## config.mk

```make
export PLATFORM = asap7
export DESIGN_NAME = shift_serializer_8bit_flat
export DESIGN_NICKNAME = d
export VERILOG_FILES = /design/src/rtl/shift_serializer_8bit_if.sv /design/src/rtl/shift_serializer_8bit.sv /design/src/flat_wrapper.sv
export SDC_FILE = /design/constraint.sdc
export NUM_CORES = 1
export LEC_CHECK = 0
export BUFFER_PORTS_ARGS = -buffer_cell BUFx2_ASAP7_75t_R
export CAP_MARGIN = 10
export CORE_MARGIN = 1.5
export CORE_UTILIZATION = 25
export CORNER = BC
export DETAILED_ROUTE_END_ITERATION = 6
export SLEW_MARGIN = 15
export SYNTH_ARGS = -nofsm -noshare
export SYNTH_HDL_FRONTEND = slang
export SYNTH_SLANG_ARGS = --single-unit
```

## constraint.sdc

```tcl
# times in ps, capacitances in fF
create_clock -name clk -period 497 [get_ports clk]
set_clock_uncertainty 20 [all_clocks]
set_input_delay 24.85 -clock clk [delete_from_list [all_inputs] [get_ports clk]]
set_output_delay 24.85 -clock clk [all_outputs]
set_load 1 [all_outputs]
```

## src/rtl/shift_serializer_8bit_if.sv

```systemverilog
// shift_serializer_8bit_if: source/sink handshake bundle for the serializer.
// Ports (from the slave's view):
//   a, lr, load_valid   parallel word, direction, load request      (in)
//   load_ready          idle, will take a word                      (out)
//   shift_en            sink accepts the current bit                (in)
//   sout, sout_valid    serial bit and its qualifier                (out)
//   sout_last, done     last bit of frame, post-frame pulse         (out)
//   y                   shift register contents                     (out)
interface shift_serializer_8bit_if #(parameter int WIDTH = 8);
    logic [WIDTH-1:0] a;
    logic             lr;
    logic             load_valid;
    logic             load_ready;
    logic             shift_en;
    logic             sout;
    logic             sout_valid;
    logic             sout_last;
    logic             done;
    logic [WIDTH-1:0] y;
    modport master (
        output a, lr, load_valid, shift_en,
        input  load_ready, sout, sout_valid, sout_last, done, y
    );
    modport slave (
        input  a, lr, load_valid, shift_en,
        output load_ready, sout, sout_valid, sout_last, done, y
    );
endinterface

```

## src/rtl/shift_serializer_8bit.sv

```systemverilog
// shift_serializer_8bit: parallel-to-serial shifter, MSB- or LSB-first.
// Ports:
//   clk  rising-edge clock
//   rst  asynchronous active-high reset
//   bus  slave side of shift_serializer_8bit_if (load handshake, serial out, y)
module shift_serializer_8bit #(
    parameter int WIDTH = 8,
    parameter int CNT_W = 3
) (
    input logic                      clk,
    input logic                      rst,
    shift_serializer_8bit_if.slave   bus
);
    typedef enum logic {IDLE, SHIFT} state_t;
    state_t             state, next;
    logic [WIDTH-1:0]   sreg;
    logic [CNT_W-1:0]   cnt;
    logic               dir;
    logic               done_q;
    logic               consume;
    logic               last;
    logic               accept;
    always_comb begin
        accept  = (state == IDLE) && bus.load_valid;
        consume = (state == SHIFT) && bus.shift_en;
        last    = cnt == CNT_W'(WIDTH - 1);
        next    = state;
        if (state == IDLE)
            next = bus.load_valid ? SHIFT : IDLE;
        else
            next = (consume && last) ? IDLE : SHIFT;
    end
    always_ff @(posedge clk or posedge rst) begin
        if (rst) begin
            state  <= IDLE;
            sreg   <= '0;
            cnt    <= '0;
            dir    <= 1'b0;
            done_q <= 1'b0;
        end else begin
            state  <= next;
            done_q <= consume && last;
            if (accept) begin
                sreg <= bus.a;
                dir  <= bus.lr;
                cnt  <= '0;
            end else if (consume) begin
                sreg <= dir ? (sreg >> 1) : (sreg << 1);
                cnt  <= cnt + CNT_W'(1);
            end
        end
    end
    assign bus.load_ready = state == IDLE;
    assign bus.sout_valid = state == SHIFT;
    // Forced low in IDLE so a just-loaded register never leaks onto sout.
    assign bus.sout       = (state == SHIFT) && (dir ? sreg[0] : sreg[WIDTH-1]);
    assign bus.sout_last  = (state == SHIFT) && last;
    assign bus.done       = done_q;
    assign bus.y          = sreg;
endmodule

```

## src/flat_wrapper.sv

```systemverilog
// flat-port wrapper written by rule: the top's interface ports become plain ports
module shift_serializer_8bit_flat 
#(
    parameter int WIDTH = 8,
    parameter int CNT_W = 3
)
  (clk, rst, bus_a, bus_lr, bus_load_valid, bus_shift_en, bus_load_ready, bus_sout, bus_sout_valid, bus_sout_last, bus_done, bus_y);
  shift_serializer_8bit_if #(.WIDTH(WIDTH)) bus_i ();
  input logic clk;
  input logic rst;
  input wire logic [$bits(bus_i.a)-1:0] bus_a;
  input wire logic [$bits(bus_i.lr)-1:0] bus_lr;
  input wire logic [$bits(bus_i.load_valid)-1:0] bus_load_valid;
  input wire logic [$bits(bus_i.shift_en)-1:0] bus_shift_en;
  output wire logic [$bits(bus_i.load_ready)-1:0] bus_load_ready;
  output wire logic [$bits(bus_i.sout)-1:0] bus_sout;
  output wire logic [$bits(bus_i.sout_valid)-1:0] bus_sout_valid;
  output wire logic [$bits(bus_i.sout_last)-1:0] bus_sout_last;
  output wire logic [$bits(bus_i.done)-1:0] bus_done;
  output wire logic [$bits(bus_i.y)-1:0] bus_y;
  assign bus_i.a = bus_a;
  assign bus_i.lr = bus_lr;
  assign bus_i.load_valid = bus_load_valid;
  assign bus_i.shift_en = bus_shift_en;
  assign bus_load_ready = bus_i.load_ready;
  assign bus_sout = bus_i.sout;
  assign bus_sout_valid = bus_i.sout_valid;
  assign bus_sout_last = bus_i.sout_last;
  assign bus_done = bus_i.done;
  assign bus_y = bus_i.y;
  shift_serializer_8bit #(.WIDTH(WIDTH), .CNT_W(CNT_W)) u_core (.clk(clk), .rst(rst), .bus(bus_i));
endmodule
```

# After elaboration in Yosys (flattened, before gate mapping)

Index checks and enable logic that the tools add are counted.

Add/sub/neg operators: 1
Equal/unequal tests: 1
Multiplexer cells: 9
Bitwise logic cells: 1
Reductions and logical operators: 6

Operator list:

| operator                                     | count |
|---|---|
| 2-to-1 mux 8 bit                             | 3 |
| 2-to-1 mux 3 bit                             | 2 |
| logical AND 1 bit                            | 5 |
| 2-to-1 mux 1 bit                             | 4 |
| adder 3 x 1 -> 3 bit (second input constant) | 1 |
| == test 3 bit (second input constant)        | 1 |
| nonzero test 2 bit                           | 1 |
| NOT 1 bit                                    | 1 |

Register bits: 14
Input bits: 13
Output and inout port bits: 13
Logic and storage cells: 23

# Longest topological paths before layout

Gate-level depths: netlist of the first run.

Depth in word-level cells: 4
Depth in mapped cells: 6
Mapped depth without buffers: 4

# Worst setup path before layout of the first run

No wires, ideal clock.

Path type: register -> register
From: register u_core.state, in the netlist u_core.bus.sout_valid
To: register u_core.sreg[1], in the netlist u_core.bus.y[1]
Library setup time: 15.0 ps
Arrival time: 133.1 ps
Required time: 462.0 ps
Setup slack: 328.9 ps
Stages on the path, launching flop included: 7
Path buffers: 2
Clock period less this slack: 168.1 ps
Cells stage by stage: DFFASRHQNx1 > BUFx6f > AND2x4 > BUFx12f > NAND2x1 > OA211x2 > AOI21x1

Word-level cells in the longest chain between the ends: 3
Elaborated cells between the ends (all ways): 5
Those cells by class: mux (1); bitwise (1); reduce/logical (3)

Ends and longest elaborated chain:

| item                                                   | RTL line                    | RTL |
|---|---|---|
| start, declared                                        | shift_serializer_8bit.sv:15 | `state_t state, next;` |
| start signal, assigned                                 | shift_serializer_8bit.sv:41 | `state <= next;` |
| NOT 1 bit                                              | n/a                         |  |
| logical AND 1 bit                                      | shift_serializer_8bit.sv:24 | `accept = (state == IDLE) && bus.load_valid;` |
| 2-to-1 mux 8 bit or nonzero test 2 bit (tied branches) | n/a                         |  |
| end signal, assigned                                   | shift_serializer_8bit.sv:44 | `sreg <= bus.a;` |
| end signal, assigned                                   | shift_serializer_8bit.sv:48 | `sreg <= dir ? (sreg >> 1) : (sreg << 1);` |
| end, declared                                          | shift_serializer_8bit.sv:16 | `logic [WIDTH-1:0] sreg;` |

Several ways; a longest one is shown, not always the timed one.
A chain may end at the register's enable or synchronous reset.

# Worst setup path in the final report of the first run

From: register u_core.dir
To: register u_core.sreg[7], in the netlist u_core.bus.y[7]

Word-level cells in the longest chain between the ends: 3

Ends and longest elaborated chain:

| item                   | RTL line                    | RTL |
|---|---|---|
| start, declared        | shift_serializer_8bit.sv:18 | `logic dir;` |
| start signal, assigned | shift_serializer_8bit.sv:45 | `dir <= bus.lr;` |
| 2-to-1 mux 8 bit       | shift_serializer_8bit.sv:48 |  |
| 2-to-1 mux 8 bit       | shift_serializer_8bit.sv:47 | `end else if (consume) begin` |
| 2-to-1 mux 8 bit       | shift_serializer_8bit.sv:43 | `if (accept) begin` |

Every way passes these cells. The select of a mux whose other input is x is not followed.

==> out/results.ini, run 1 <==
[outcome]
status = complete, no violations

[critical_path]
worst-endpoint-required_ps = 496
critPathLaunchType = flip-flop
critical_path.top_delay_family = flip-flops
critPathArrivalTime_ps = 208
regToRegEndpoint = u_core.bus.y[7]$_DFFE_PP0P_
timing.reg2reg.setup_slack_ps = 288
cp_slowest_stage_delay_ps = 67
worst_path_slowest_cell = DFFASRHQNx1
rr_startpoint = u_core.dir$_DFFE_PP0P_
cp.buffers_inverters = 2
critPathCaptureType = flip-flop
crit_path_cell_trace = INVx1 > OR4x1 > OA211x2 > AOI21x1 > BUFx2
reg2reg_depth = 5
critical_path_class = flip-flop to flip-flop
critical_path_peak_fanout = 11

[sta]
tightestPinTransition_ps = 88.9
rsz0062_at_grt = false
hold_viol_final = 0
drv_slew = 0
min_period_ps = 209
min_period_over_period = 0.420
upper_clock_frequency_limit_mhz = 4790
setup-violations-final = 0
totalNegativeSetupSlack_ps = 0
fin_worst_hold_slack_ps = 0.728
max_slew_margin = 0.722

[finish]
drive_gt1_frac = 0.454
fin_cells = 191
fillCellCount = 266
diodes = 0
design_area_sq_um = 16.7
final_net_count = 156
area.growth.synth_to_final_pct = 34.0

[floorplanning]
die_h_microns = 10.1
rows = 25
ioPinCount = 26
floorplan.initialDensity = 0.263
chipWidth_microns = 10.1
dieArea_sq_um = 101
core-area_sq_um = 47.4

[clock_network]
cts_tree = done
register_clock_pin_slew_on_the_reported_worst_setup_and_hold_paths_ps = 18
clkLatencyLatePin_ps = 31
cts_setup_buffers = 0
cts_max_path_buffers = 2
tritoncts.num_buffers = 3
clk_root_buffer_cell = BUFx2
tritoncts_num_sinks = 14
cts.htree.levels = 1

[power]
p_per_area_nw_per_um2 = 14300
p_leak_nw = 8.54
max-vdd-ir-drop_v = 0.00196

[placed_design]
place.detailed.hpwl_microns = 209
buffer_ports.inserted = 25
place_congestion = 0.483
placedInstanceArea_sq_um = 15.8
dp.cells = 179

[hold_path]
hold_path_depth = 4
min_from = bus_a[1]
hold_path_class = input port to flip-flop
hold_path_end = u_core.bus.y[1]$_DFFE_PP0P_

[grt]
grt_first_pass_wirelength_microns = 438
grt_pass1_vias = 965
grt_util_all_layers = 0.0342
grt_overflow = 0
grt_start_max_net_pins = 15

[yosys]
syn_area_sq_um = 12.5
yosys.area_share.simple = 0.201
yosys.area_share.xor_xnor = 0
synthCells = 94
synth.yosys.warnings = 1
synthesis.area_per_instance_sq_um = 0.133
synthAdderAreaFrac = 0
ys_seq_elements = 14
synth_comb_area_leader = compound AO/OA/AOI/OAI gates
yosys.cell_types.count = 19
yosysSeqAreaShare = 0.426
synth-compound-area-share = 0.264

[route]
route.vias.total = 980
ant_nets = 0
router_iterations_before_antenna_repair = 2
wire_per_inst_microns = 1.43
wirelength_microns = 274
via_per_inst = 5.13
detail_route.iter0.violations = 31
detail_route.drc_violations = 0

[job]
max-cap-violations = 0

## Yosys cell counts, drive strengths merged
library cell	number	area, sq um
OR4	2	0.204
AOI21	7	0.816
OR3	2	0.175
AND3	1	0.0875
OA211	8	0.933
OAI21	2	0.233
OR2	4	0.350
AND2	8	0.816
NAND2	10	0.875
TIEHI	1	0.0437
OA21	6	0.612
DFFASRHQN	14	5.31
AO21	8	0.700
INV	18	0.831
BUF	3	0.481
## flip-flops by register name, summed over array words and instances, names as in the netlist
name and flops:
u_core.bus.done 1, u_core.bus.sout_valid 1, u_core.bus.y 8, u_core.dir 1, u_core.cnt 3
## cell families after synthesis
group                  Yosys count
other                            1
DFF                             14
and+or+nand+nor                 27
AOI/OAI and AO/OA               31
buffers and inverters           21
## placed cells by master, fill, tap and decap left out
cell type | netlist | layout
BUFx2 | 1 | 37
INVx1 | 17 | 17
DFFASRHQNx1 | 14 | 14
TIEHIx1 | 1 | 14
NAND2x1 | 10 | 10
AO21x1 | 8 | 8
OA211x2 | 8 | 8
AOI21x1 | 7 | 7
OA21x2 | 6 | 6
AND2x2 | 6 | 6
OR2x2 | 4 | 4
OR3x1 | 2 | 2
OAI21x1 | 2 | 2
AND2x4 | 2 | 2
OR4x1 | 2 | 2
INVx4 | 1 | 1
AND3x1 | 1 | 1
## metal layers
layer	up-vias	GRT usage	wire length [microns]
M1	386	-	-
M2	541	0.0766	114
M3	38	0.0619	129
M4	15	0.0101	17
M5	0	0.0192	13
M6	0	0	0
M7	-	0	0
## worst register-to-register path, stage by stage (launching register included)
cell and delay (ps):
DFFASRHQNx1 67, INVx1 29, OR4x1 30, OA211x2 29
AOI21x1 9, BUFx2 14
## worst max-delay path by stage
stage                               startpoint                          end  slack [ps]  depth (start not counted)
6_report                u_core.dir$_DFFE_PP0P_  u_core.bus.y[7]$_DFFE_PP0P_         288                          5
3_3_place_gp            u_core.dir$_DFFE_PP0P_  u_core.bus.y[7]$_DFFE_PP0P_         307                          4
4_1_cts                 u_core.dir$_DFFE_PP0P_  u_core.bus.y[7]$_DFFE_PP0P_         289                          5
2_1_floorplan  u_core.bus.sout_valid$_DFF_PP0_  u_core.bus.y[1]$_DFFE_PP0P_         329                          6
3_5_place_dp            u_core.dir$_DFFE_PP0P_  u_core.bus.y[7]$_DFFE_PP0P_         304                          4
5_1_grt                 u_core.dir$_DFFE_PP0P_  u_core.bus.y[7]$_DFFE_PP0P_         281                          5
## per-stage QoR
| step | utilization | total power [mW] | setup slack, ps |
|---|---|---|---|
| 2_1_floorplan | - | 0.190 | 329 |
| 3_3_place_gp | 0.334 | 0.214 | 307 |
| 3_5_place_dp | 0.334 | 0.215 | 304 |
| 4_1_cts | 0.353 | 0.241 | 289 |
| 5_1_grt | 0.353 | 0.249 | 281 |
| 6_report | 0.353 | 0.240 | 288 |
## report_power, final
| part | leakage, nW | internal, mW | switching [mW] |
|---|---|---|---|
| clock | 0.130 | 0.00821 | 0.0135 |
| combinational | 6.73 | 0.0719 | 0.0522 |
| sequential | 1.68 | 0.0689 | 0.0249 |
## timing repair
item,CTS,global route
hold buffers,9,0
endpoints found under the hold margin,18,0
resized for setup,0,0
## area by class of cell
cell class | instances | area, sq um | area share
clock buffers | 3 | 0.219 | 0.0131
inverters | 18 | 0.831 | 0.0497
multi-input cells | 58 | 5.80 | 0.347
flip-flops and latches | 14 | 5.31 | 0.318
well taps | 50 | 1.46 | 0.0873
tie cells | 14 | 0.612 | 0.0366
repair buffers | 34 | 2.48 | 0.148
Power figures use the tool's default switching activity.
==> run 2: changes to the inputs <==
clock period = 180 ps   (was 497 ps; I/O delays follow)
==> run 2 against run 1 <==
The flow now finishes with violations (hold timing). Global-route usage rose by 0.37 points. Clock power rose to 4.0 times the previous value. Core utilization rose by 5.9 points. Via count rose by 19%. Fmax rose by 18%. Sequential cell count did not move. Sequential power rose by 150%. Final cell count rose by 18%. Critical path type unchanged.
==> out/results.ini, run 2 (synthesized netlist as in run 1, its figures left out) <==
[critical_path]
critical_path_peak_fanout = 5
rr_startpoint = u_core.bus.sout_valid$_DFF_PP0_
critPathArrivalTime_ps = 178
regToRegEndpoint = u_core.bus.y[7]$_DFFE_PP0P_
reg2reg_depth = 5
critPathLaunchType = flip-flop
worst-endpoint-required_ps = 181
critPathCaptureType = flip-flop
critical_path_class = flip-flop to flip-flop
timing.reg2reg.setup_slack_ps = 4

[finish]
diodes = 0
design_area_sq_um = 19.5
drive_gt1_frac = 0.560
fillCellCount = 253
area.growth.synth_to_final_pct = 56.5
layout_common_cells = BUFx2 (55), INVx1 (17), BUFx3 (15)
final_net_count = 189
largest_reg_flops = 8
final_util = 0.412
mostFrequentLayoutCell = BUFx2

[route]
route.vias.total = 1163
wirelength_microns = 300
via_per_inst = 5.17
router_iterations_before_antenna_repair = 1
dr_wl_m4_microns = 28
detail_route.drc_violations = 0
ant_nets = 0
wire_per_inst_microns = 1.33
detail_route.iter0.violations = 0
detailroute.wirelength.m3_microns = 139
wl_m2_microns = 119

[hold_path]
hold_path_class = input port to asynchronous set/reset pin

[sta]
fin_worst_hold_slack_ps = -0.549
totalNegativeSetupSlack_ps = 0
tightestPinTransition_ps = 46.6
max_slew_margin = 0.854
setup-violations-final = 0
min_period_ps = 176
min_period_over_period = 0.980
upper_clock_frequency_limit_mhz = 5670
rsz0062_at_grt = false
drv_slew = 0
hold_viol_final = 3

[power]
p_clk_frac = 0.114
p_leak_nw = 10.6
internal_power_mw = 0.492
power.combinational.fraction = 0.579
sequentialPowerShare = 0.307
p_sw_mw = 0.271
p_per_area_nw_per_um2 = 39100
power_switching_share = 0.355
max-vdd-ir-drop_v = 0.00607

[clock_network]
cts_tree = done
cts_max_path_buffers = 2
register_clock_pin_slew_on_the_reported_worst_setup_and_hold_paths_ps = 20
clkLatencyLatePin_ps = 31
tritoncts.num_buffers = 3
cts.htree.levels = 1
clk_root_buffer_cell = BUFx2
tritoncts_num_sinks = 14

[grt]
grt_pass1_vias = 1086
grt_first_pass_wirelength_microns = 492
grt_util_all_layers = 0.0379
grt_overflow = 0
grt_start_max_net_pins = 15

[outcome]
status = complete, but fails checks
failing_checks = hold timing

[floorplanning]
ioPinCount = 26
floorplan.initialDensity = 0.263
die_h_microns = 10.1
chipWidth_microns = 10.1
core-area_sq_um = 47.4
dieArea_sq_um = 101
rows = 25

[placed_design]
placedInstanceArea_sq_um = 16.4
place.detailed.hpwl_microns = 228
buffer_ports.inserted = 25
place_congestion = 0.479

[job]
max-cap-violations = 0

-- run 2: cell types whose count changed in the layout (fill, tap and decap cells not counted), sizes merged --
cell / before / now
BUF: 37 / 71
-- run 2: power groups by stage --
stage	combinational (mW)	clock [mW]	sequential, mW
finish	0.441	0.0872	0.234
global route	0.460	0.0914	0.238
CTS	0.427	0.0877	0.234
detailed placement	0.377	0	0.248
global placement	0.373	0	0.247
floorplan	0.287	0	0.238
-- run 2: worst max-delay path by stage --
stage,from,end,depth (start not counted)
2_1_floorplan,u_core.bus.sout_valid$_DFF_PP0_,u_core.bus.y[1]$_DFFE_PP0P_,6
5_1_grt,u_core.bus.sout_valid$_DFF_PP0_,bus_sout,4
6_report,u_core.bus.sout_valid$_DFF_PP0_,u_core.bus.y[7]$_DFFE_PP0P_,5
4_1_cts,u_core.bus.sout_valid$_DFF_PP0_,bus_sout,4
3_3_place_gp,u_core.bus.sout_valid$_DFF_PP0_,u_core.cnt[2]$_DFFE_PP0P_,6
3_5_place_dp,u_core.bus.sout_valid$_DFF_PP0_,u_core.cnt[1]$_DFFE_PP0P_,6
-- run 2: metrics by stage --
stage	hold slack [ps]	total power, mW	instances	worst slack (ps)
after CTS	0.0206	0.749	220	3.12
after detailed placement	2.64	0.624	185	13.6
after global placement	3.51	0.620	185	14.9
after global routing	1.32	0.789	225	0.546
after floorplan	-10.1	0.525	107	11.9
final	-0.549	0.762	225	3.63
-- run 2: cell type report --
cell class	instances	area [sq um]	share of cell area
timing repair buffer	67	5.10	0.262
tie	14	0.612	0.0314
sequential	14	5.31	0.272
inverter	18	0.831	0.0426
tap	50	1.46	0.0747
clock buffer	4	0.394	0.0202
multi-input combinational	58	5.80	0.297
-- run 2: what timing repair did --
item | CTS | global route
pin swaps | 0 | 1
setup buffers | 3 | 5
hold buffers | 28 | 0
gates resized for setup | 0 | 1
endpoints found under the setup margin | 2 | 2
hold endpoints to repair | 26 | 0
-- run 2: routing by layer --
metal	up-vias	global-route usage	share of wire
M2	619	0.0844	0.40
M7	-	0	0
M5	0	0.0150	0.040
M6	0	0	0
M3	75	0.0725	0.46
M4	15	0.0125	0.093
M1	454	-	-
-- run 2: critical path, cell delays in order, from the launching register on --
cell	delay, ps
DFFASRHQNx1	50
BUFx3	21
OR4x1	24
OA211x2	27
AOI21x1	9
BUFx2	14
==> run 3: changes to the inputs <==
BUFFER_PORTS_ARGS = not set   (was -buffer_cell BUFx2_ASAP7_75t_R)
CORE_UTILIZATION = 50   (was 25)
DONT_BUFFER_PORTS = 1   (was not set)
PLACE_DENSITY = 0.7   (was not set)
==> run 3 against run 2 <==
The run now ends clean. Worst hold slack better by 3.3 ps. Sequential cell count stayed put. Sequential share of layout area is 3.3 points higher. Total power is 14% lower. Via count is 10% lower. Clock power is 33% lower. Fmax is 1.9% higher. Die area is 37% lower. Largest power group unchanged. Highest routed layer unchanged.
==> out/results.ini, run 3 (synthesized netlist as in run 1, its figures left out) <==
[power]
power_switching_share = 0.382
sequentialPowerShare = 0.374
p_per_area_nw_per_um2 = 37700
internal_power_mw = 0.405
p_sw_mw = 0.250
max-vdd-ir-drop_v = 0.0138
p_clk_frac = 0.089
p_leak_nw = 9.30
power.combinational.fraction = 0.537

[sta]
tightestPinTransition_ps = 47.3
drv_slew = 0
min_period_over_period = 0.961
rsz0062_at_grt = false
hold_viol_final = 0
upper_clock_frequency_limit_mhz = 5780
setup-violations-final = 0
min_period_ps = 173
max_slew_margin = 0.852
totalNegativeSetupSlack_ps = 0

[finish]
area.growth.synth_to_final_pct = 39.4
final_net_count = 169
fillCellCount = 141
final_util = 0.720
largest_reg_flops = 8
layout_common_cells = BUFx2 (45), INVx1 (17), DFFASRHQNx1 (14), TIEHIx1 (14), NAND2x1 (9)
diodes = 0
drive_gt1_frac = 0.506
mostFrequentLayoutCell = BUFx2

[route]
detail_route.drc_violations = 0
detail_route.iter0.violations = 48
via_per_inst = 5.48
detailroute.wirelength.m3_microns = 135
route.vias.total = 1042
dr_wl_m4_microns = 35
highest_layer = M5
router_iterations_before_antenna_repair = 3
wl_m2_microns = 99
ant_nets = 0
wire_per_inst_microns = 1.48
wirelength_microns = 282

[critical_path]
worst-endpoint-required_ps = 178
critical_path_class = flip-flop to flip-flop
critPathArrivalTime_ps = 171
worst_path_slowest_cell = DFFASRHQNx1
cp_slowest_stage_delay_ps = 50
critical_path.top_delay_family = flip-flops
critPathCaptureType = flip-flop
critPathLaunchType = flip-flop
cp.buffers_inverters = 1
critical_path_peak_fanout = 13
crit_path_cell_trace = BUFx3 > AND2x4 > NAND2x1 > OA211x2 > AOI21x1

[floorplanning]
rows = 18
dieArea_sq_um = 63.9
floorplan.initialDensity = 0.516
die_h_microns = 7.99
core-area_sq_um = 24.1
ioPinCount = 26
chipWidth_microns = 7.99

[placed_design]
place.detailed.hpwl_microns = 197
buffer_ports.inserted = 0
place_congestion = 0.481

[grt]
grt_util_all_layers = 0.0549
grt_start_max_net_pins = 15
grt_overflow = 0
grt_pass1_vias = 1016
grt_first_pass_wirelength_microns = 462

[clock_network]
cts_tree = done
cts_setup_buffers = 0
cts.htree.levels = 1
register_clock_pin_slew_on_the_reported_worst_setup_and_hold_paths_ps = 18
tritoncts.num_buffers = 3
clk_root_buffer_cell = BUFx2
tritoncts_num_sinks = 14
cts_max_path_buffers = 2
clkLatencyLatePin_ps = 31

[outcome]
status = complete, no violations

[job]
max-cap-violations = 0

[hold_path]
hold_path_class = input port to flip-flop

[run 3: cell count changes in the layout (fill, tap and decap cells not counted)]
cell     previous run  this run
BUFx2              55        45
BUFx3              15         5
BUFx8               1         0
NAND2x1            10         9
NAND2x2             0         1
[run 3: timing repair]
item	CTS	global route
gates resized for setup	0	1
endpoints found under the hold margin	28	1
endpoints found under the setup margin	0	5
hold buffers	41	1
[run 3: final cells by class]
class	count	area, sq um	area share
well taps	36	1.05	0.0604
inverters	18	0.831	0.0478
clock buffers	3	0.219	0.0126
repair buffers	47	3.50	0.201
flip-flops and latches	14	5.31	0.305
tie cells	14	0.612	0.0352
multi-input cells	58	5.86	0.337
[run 3: worst register-to-register path: stages (launching register included)]
cell	delay, ps
DFFASRHQNx1	50
BUFx3	20
AND2x4	22
NAND2x1	11
OA211x2	27
AOI21x1	10
[run 3: final timing paths]
path | start | slack, ps | end | cells after the start
max | u_core.bus.sout_valid$_DFF_PP0_ | 7 | u_core.bus.y[1]$_DFFE_PP0P_ | 5
min | bus_a[7] | 3 | u_core.bus.y[7]$_DFFE_PP0P_ | 6
max reg2reg | u_core.bus.sout_valid$_DFF_PP0_ | 7 | u_core.bus.y[1]$_DFFE_PP0P_ | 5
min reg2reg | u_core.cnt[2]$_DFFE_PP0P_ | 31 | u_core.cnt[2]$_DFFE_PP0P_ | 2
max in group asynchronous | rst | 125 | u_core.bus.y[1]$_DFFE_PP0P_ | 5
min in group asynchronous | rst | 4 | u_core.bus.sout_valid$_DFF_PP0_ | 5
[run 3: power by group through the flow]
stage	logic, mW	clock network (mW)	registers [mW]
2_1_floorplan	0.287	0	0.238
3_3_place_gp	0.313	0	0.246
3_5_place_dp	0.316	0	0.248
4_1_cts	0.351	0.0589	0.244
5_1_grt	0.368	0.0625	0.250
6_report	0.352	0.0586	0.245
[run 3: per-stage QoR]
| step | instance area (sq um) | hold slack, ps | worst slack [ps] | total power [mW] | instances |
|---|---|---|---|---|---|
| floorplan | 13.0 | -10.1 | 11.9 | 0.525 | 107 |
| global placement | 14.0 | -9.77 | 11.7 | 0.559 | 145 |
| detailed placement | 14.0 | -9.33 | 8.04 | 0.563 | 145 |
| CTS | 17.2 | 1.94 | 5.31 | 0.654 | 189 |
| global route | 17.4 | 2.17 | 4.13 | 0.680 | 190 |
| finish | 17.4 | 2.77 | 6.98 | 0.655 | 190 |
[run 3: per-layer routing]
layer  vias to the layer above  track usage
M1                         412            -
M2                         550        0.121
M3                          65        0.100
M4                          15       0.0285
M5                           0       0.0208
M6                           0            0
M7                           -            0
